--- config.mk ---
export PLATFORM = asap7
export DESIGN_NAME = ks_sub_pipe_64
export DESIGN_NICKNAME = d
export VERILOG_FILES = /design/src/rtl/ks_sub_pipe_64_pkg.sv /design/src/rtl/ks_sub_pipe_64_sub_slice_8.sv /design/src/rtl/ks_sub_pipe_64.sv
export SDC_FILE = /design/constraint.sdc
export NUM_CORES = 2
export LEC_CHECK = 0
export CAP_MARGIN = 20
export CORE_MARGIN = 0.75
export CORE_UTILIZATION = 40
export CORNER = TC
export DETAILED_ROUTE_END_ITERATION = 16
export DONT_BUFFER_PORTS = 1
export SLEW_MARGIN = 20
export SYNTH_ARGS = -nofsm -noshare
export SYNTH_HDL_FRONTEND = slang
export SYNTH_SLANG_ARGS = --single-unit
--- constraint.sdc ---
# times in ps, capacitances in fF
create_clock -name clk -period 497 [get_ports clk]
set_clock_uncertainty 5 [all_clocks]
set_input_delay 74.55 -clock clk [delete_from_list [all_inputs] [get_ports clk]]
set_output_delay 74.55 -clock clk [all_outputs]
set_load 0.5 [all_outputs]
--- src/rtl/ks_sub_pipe_64_pkg.sv ---
// ============================================================================
// Module : ks_sub_pipe_64_pkg
// Brief  : Shared widths and stage-register layout for the pipelined subtractor
// Rev    : 1.0  initial release
// ============================================================================
`default_nettype none

package ks_sub_pipe_64_pkg;

  localparam int SLICE_W = 8;
  localparam int N_SLICE = 8;
  localparam int W       = SLICE_W * N_SLICE;

  // Operand vectors travel whole; each stage only consumes its own slice of
  // a_hi/b_hi and fills its own slice of diff_lo.
  typedef struct packed {
    logic         valid;
    logic         carry;
    logic [W-1:0] diff_lo;
    logic [W-1:0] a_hi;
    logic [W-1:0] b_hi;
    logic         a_msb;
    logic         b_msb;
  } stage_t;

endpackage

`default_nettype wire

--- src/rtl/ks_sub_pipe_64_sub_slice_8.sv ---
// ============================================================================
// Module : sub_slice_8
// Brief  : Combinational one-slice subtract, {c, d} = a + ~b + c_in
// Rev    : 1.0  initial release
// ============================================================================
`default_nettype none

module sub_slice_8
  import ks_sub_pipe_64_pkg::*;
(
  input  logic [SLICE_W-1:0] i_a,
  input  logic [SLICE_W-1:0] i_b,
  input  logic               i_c,
  output logic [SLICE_W-1:0] o_d,
  output logic               o_c
);

  logic [SLICE_W:0] w_sum;

  assign w_sum = {1'b0, i_a} + {1'b0, ~i_b} + {{SLICE_W{1'b0}}, i_c};
  assign o_d   = w_sum[SLICE_W-1:0];
  assign o_c   = w_sum[SLICE_W];

endmodule

`default_nettype wire

--- src/rtl/ks_sub_pipe_64.sv ---
// ============================================================================
// Module : ks_sub_pipe_64
// Brief  : 64-bit a - b - bin, one 8-bit slice per stage, valid/ready pipeline
// Rev    : 1.0  initial release
// ============================================================================
`default_nettype none

module ks_sub_pipe_64
  import ks_sub_pipe_64_pkg::*;
(
  input  logic         clk,
  input  logic         rst_n,
  input  logic         i_in_valid,
  output logic         o_in_ready,
  input  logic [W-1:0] i_a,
  input  logic [W-1:0] i_b,
  input  logic         i_bin,
  output logic         o_out_valid,
  input  logic         i_out_ready,
  output logic [W-1:0] o_diff,
  output logic         o_bout,
  output logic         o_ovf
);

  stage_t             r_stage [N_SLICE];
  logic [N_SLICE:0]   w_load;

  // Fall-through ready chain: an empty stage always loads, so bubbles collapse.
  assign w_load[N_SLICE] = i_out_ready;

  for (genvar k = 0; k < N_SLICE; k++) begin : g_stage
    logic         w_src_valid;
    logic         w_src_cin;
    logic [W-1:0] w_src_diff;
    logic [W-1:0] w_src_a;
    logic [W-1:0] w_src_b;
    logic         w_src_amsb;
    logic         w_src_bmsb;
    logic [SLICE_W-1:0] w_d;
    logic         w_c;
    logic [W-1:0] w_next_diff;

    assign w_load[k] = ~r_stage[k].valid | w_load[k+1];

    if (k == 0) begin : g_first
      assign w_src_valid = i_in_valid & w_load[0];
      assign w_src_cin   = ~i_bin;
      assign w_src_diff  = '0;
      assign w_src_a     = i_a;
      assign w_src_b     = i_b;
      assign w_src_amsb  = i_a[W-1];
      assign w_src_bmsb  = i_b[W-1];
    end else begin : g_rest
      assign w_src_valid = r_stage[k-1].valid;
      assign w_src_cin   = r_stage[k-1].carry;
      assign w_src_diff  = r_stage[k-1].diff_lo;
      assign w_src_a     = r_stage[k-1].a_hi;
      assign w_src_b     = r_stage[k-1].b_hi;
      assign w_src_amsb  = r_stage[k-1].a_msb;
      assign w_src_bmsb  = r_stage[k-1].b_msb;
    end

    sub_slice_8 u_slice (
      .i_a (w_src_a[k*SLICE_W +: SLICE_W]),
      .i_b (w_src_b[k*SLICE_W +: SLICE_W]),
      .i_c (w_src_cin),
      .o_d (w_d),
      .o_c (w_c)
    );

    always_comb begin
      w_next_diff                        = w_src_diff;
      w_next_diff[k*SLICE_W +: SLICE_W]  = w_d;
    end

    always_ff @(posedge clk or negedge rst_n) begin
      if (!rst_n) begin
        r_stage[k] <= '0;
      end else if (w_load[k]) begin
        r_stage[k].valid   <= w_src_valid;
        r_stage[k].carry   <= w_c;
        r_stage[k].diff_lo <= w_next_diff;
        r_stage[k].a_hi    <= w_src_a;
        r_stage[k].b_hi    <= w_src_b;
        r_stage[k].a_msb   <= w_src_amsb;
        r_stage[k].b_msb   <= w_src_bmsb;
      end
    end
  end

  assign o_in_ready  = w_load[0];
  assign o_out_valid = r_stage[N_SLICE-1].valid;
  assign o_diff      = r_stage[N_SLICE-1].diff_lo;
  // Gated by valid so the cleared carry does not read as a borrow after reset.
  assign o_bout      = r_stage[N_SLICE-1].valid & ~r_stage[N_SLICE-1].carry;
  assign o_ovf       = (r_stage[N_SLICE-1].a_msb ^ r_stage[N_SLICE-1].b_msb)
                     & (r_stage[N_SLICE-1].diff_lo[W-1] ^ r_stage[N_SLICE-1].a_msb);

endmodule

`default_nettype wire

Word-level counts from Yosys, hierarchy flattened --
Cells that the tools add are included. W data, S select, Z words.
Word-level totals: bits of input ports 133, output and inout bits 68, memory bits (read-only) 0, memories kept 0, flip-flop bits (word level) 1216, latch bits 0, RAM bits 0
Operators by class: div/mod/pow operators 0, shifts and indexed selects 0, magnitude comparators 0, multiply operators 0, equality and inequality tests 0, mux-type cells 0, $add $sub $neg 16, bitwise operators 31, reduce and logical (&&, ||, !) cells 0
Operators by type and width (number):
- $add A8 B8 Y9 | 8
- $add A9 B1 Y9 | 8
- $not A8 Y8 | 8
- $not A1 Y1 | 10
- $or A1 B1 Y1 | 8
- $and A1 B1 Y1 | 3
- $xor A1 B1 Y1 | 2

Logic depth before layout (Yosys ltp) --
depth after elaboration 10, depth in mapped cells 11

Hierarchy --
Synthesis repeated with hierarchy kept, for this count alone.
Second synthesis, totals: cells, all modules 3399, area total of the unflattened synthesis 538.366 µm²
Modules (own cells, without submodules):
- ks_sub_pipe_64 | times used 1, area each 485.762 µm², cells each 2927, sequential area each 285.826 µm²
- sub_slice_8 | times used 8, area each 6.576 µm², cells each 59, sequential area each 0.000 µm²

Least setup slack after synthesis --
No wires, ideal clock.
path kind input-to-output, from input i_out_ready, to output o_in_ready, arrival time 303.9 ps, data required time 417.4 ps, buffers on the path 4, setup slack 113.6 ps, stages 9, path through OR2x2 BUFx4f OR4x1 BUFx3 OR2x2 NOR2x2 INVx3 BUFx2 BUFx3
On the way: word-level cells in the longest chain between the ends 8
RTL lines:
- start, declared | line ks_sub_pipe_64.sv:19 | input logic i_out_ready,
- $or A1 B1 Y1 (8 in a row) | line ks_sub_pipe_64.sv:43 | assign w_load[k] = ~r_stage[k].valid | w_load[k+1];
- end, declared | line ks_sub_pipe_64.sv:14 | output logic o_in_ready,
No other way between the ends.

Worst setup path in the final report --
from register r_stage (netlist bit o_out_valid), to register r_stage (netlist bit g_stage[4].w_src_a[39])
On the way: word-level cells in the longest chain between the ends 6
RTL lines:
- start, declared | line ks_sub_pipe_64.sv:25 | stage_t r_stage [N_SLICE];
- $not A1 Y1 | line ks_sub_pipe_64.sv:43
- $or A1 B1 Y1 (5 in a row) | line ks_sub_pipe_64.sv:43
No other way between the ends. A chain may end at the register's enable or synchronous reset.

==> flow_summary.yaml <==
cts:
  clk_latency_ps: 100
  htreeDepth: 2
  cts_tree: "done"
  root_buffer: "BUFx8"
  numCtsBuffers: 42
  clock-sinks: 754
  clk_path_buf_depth: 3
  clkTransAtPathRegs_ps: 19
critical_path:
  critPathTopFamily: "simple AND/OR/NAND/NOR gates"
  crit_top_cell: "OR2x2"
  worstPathMaxFanout: 111
  cp_cell_sequence: "OR2x2 > OR4x1 > BUFx6f > OR2x2 > BUFx10 > NAND2x1 > OA21x2"
  r2r_start: "o_out_valid"
  r2r_slack_ps: 25
  reg2regPathDepth: 7
  cp-start-kind: "flop"
  cp.required_ps: 566
  cp_num_buf_inv: 2
  critPathCaptureType: "flop"
  crit_slowest_cell: "DFFASRHQNx1"
  reg2reg_to: "g_stage[4].w_src_a[39]"
  max_stage_delay_ps: 72
  crit_start: "o_out_valid"
  critical_path_class: "flop to flop"
  cp.arrival_ps: 542
drt:
  viasPerCell: 6.58
  wl_um: 8560
  vias: 28200
  avgRoutedWirePerCell_um: 2.00
  drtPass1Iterations: 4
  first_iter_violations: 727
  drc_errors: 0
  drtAntennaViolNets: 0
power_and_ir_drop:
  clockPowerShare_pct: 18.7
  power.ir.vdd_worst_v: 0.00412
  p_int_mw: 4.71
  seq_power_share_pct: 46.8
  switchingPower_mw: 2.25
  combPwrFrac_pct: 34.5
  power_mw: 6.96
  swShare_pct: 32.3
  leakage_nw: 368
  power_density_nw_per_um2: 12100
placed_design:
  routabilityCongestion: 0.541
  dpl_cell_area_um2: 530
  dp.cells: 3863
  io_buffer_count: 0
  dp_hpwl_um: 5680
  place_ws_ps: 46.8
job:
  maxCapViolations: 0
timing:
  final.setup.worst_slack_ps: 24.8
  timing.final.crit_share_pct: 95.0
  tns_ps: 0
  maxSlewHeadroom_pct: -0.246
  period_minus_slack_ps: 472
  hold_viol: 0
  rsz0062_at_grt: "no"
  maxSlewViolCount: 7
  fmax_mhz: 2120
  finalSetupViolCount: 0
  whs_ps: 8.75
  tightest_slew_ps: 321
floorplan:
  die_h_um: 36.8
  die_w_um: 36.8
  rows: 130
  start_util_pct: 40.3
  io_pins: 201
  coreArea_um2: 1240
  dieArea_um2: 1350
min_path:
  holdPathEnd: "g_stage[1].w_src_b[57]"
  whs_path_depth: 3
  hold_class: "primary input to flop"
  min_from: "i_b[57]"
global_routing:
  grtUsageTotal_pct: 7.65
  grt_util_m2_pct: 23.1
  m3_usage_pct: 12.7
  overflow: 0
  grt_first_pass_wirelength_um: 13800
  grtUsagem4_pct: 1.43
  grt_pass1_vias: 25300
  grt_start_max_net_pins: 220
  gr-max-usage-layer: "M2"
synthesis:
  synth_warnings: 1
  yosysUniqueCellTypes: 35
  syn_area_um2: 498
  syn_area_per_cell_um2: 0.168
  ys_ff_latch: 754
  syn_inst: 2973
  seq_area_frac_synth_pct: 57.4
final_layout:
  nNetsFinal: 4080
  final_area_um2: 575
  antenna_cells: 0
  area_growth_pct: 15.4
  layout.area.seq_um2: 286
  utilization_pct: 46.5
  instances_no_fill: 4288
  fillers: 6168
  drive_gt1_share_pct: 32.5
  final_cell_mix: "DFFASRHQNx1, TIEHIx1, AND2x2"
  multi_input_area_um2: 188
status:
  violations: "max-slew violations"
  status: "finished, violations left"
[power by group through the flow]
stage | Clock (mW) | Sequential [mW] | Combinational, mW
floorplan | 0 | 3.20 | 2.19
global placement | 0 | 3.31 | 2.31
detailed placement | 0 | 3.31 | 2.34
CTS | 1.33 | 3.26 | 2.41
global route | 1.38 | 3.31 | 2.54
finish | 1.30 | 3.26 | 2.40
[layer usage]
layer	part of all wire (%)	routed length, um	up-vias
M7	0	0	-
M6	0	0	0
M5	1.7	148	0
M4	6.1	526	143
M3	42	3610	977
M2	50	4280	16500
M1	-	-	10600
[tightest hold or removal path, cell delays in order]
cell and delay [ps]:
BUFx2 16, AO21x1 20, BUFx2 18
[synth_stat cells (all sizes together)]
library cell / count / share of area [%]
OR4: 2 / 0.041
FA: 16 / 0.66
AND2: 490 / 8.6
NOR2: 156 / 2.8
AO21: 181 / 3.2
AO221: 7 / 0.20
AND4: 5 / 0.10
OR2: 21 / 0.37
OA22: 5 / 0.15
AOI22: 1 / 0.029
OR3: 7 / 0.12
AOI21: 445 / 10
AND3: 7 / 0.12
TIEHI: 1 / 0.0088
OA211: 13 / 0.30
AO32: 3 / 0.070
MAJ: 44 / 1.2
OA31: 3 / 0.13
OA21: 151 / 3.1
INV: 161 / 1.4
XOR2: 24 / 0.77
BUF: 229 / 3.4
AOI211: 2 / 0.070
DFFASRHQN: 754 / 57
NAND2: 159 / 2.8
NOR3: 2 / 0.064
OAI22: 1 / 0.029
XNOR2: 68 / 2.2
OAI21: 4 / 0.094
AO22: 11 / 0.29
[registers in the layout (all words and copies together) (netlist names)]
register,flops
g_stage.w_src_valid,7
o_diff,64
g_stage.w_src_cin,7
r_stage,3
g_stage.w_src_diff,224
g_stage.w_src_a,224
g_stage.w_src_bmsb,1
g_stage.w_src_b,223
o_out_valid,1
[final cells by class]
class                           count  share of cell area, %
Tap cell                          326                   1.65
Timing Repair inverter              1                 0.0152
Sequential cell                   754                   49.7
Inverter                          161                   1.25
Clock buffer                       60                   2.72
Multi-Input combinational cell   1828                   32.8
Clock inverter                     15                  0.251
Tie cell                          754                   5.74
Timing Repair Buffer              389                   5.90
[timing repair]
item	CTS	global route
setup endpoints to repair	1	0
setup buffers	1	0
hold buffers	338	3
gates resized for setup	3	0
hold endpoints to repair	337	13
[worst max-delay path by stage]
stage,endpoint,slack (ps),cells after the start
after global placement,g_stage[1].w_src_b[54],55,8
after detailed placement,g_stage[1].w_src_a[31],47,8
after CTS,o_in_ready,28,5
after floorplan,o_in_ready,114,9
after global routing,g_stage[4].w_src_b[53],10,7
final,g_stage[4].w_src_a[39],25,7
[cell families (layout without fill, tap and decap cells)]
family                   after synthesis  after routing  share of synthesized area (%)
AND/OR/NAND/NOR                      849            849                           15.0
AO/OA/AOI/OAI                        827            827                           18.1
flip-flops                           754            754                           57.4
buffers and inverters                390            626                           4.84
XOR/XNOR                              92             92                           2.96
adder cells (fa/ha/maj)               60             60                           1.81
other                                  1            754                        0.00878
Power figures use the tool's default switching activity.
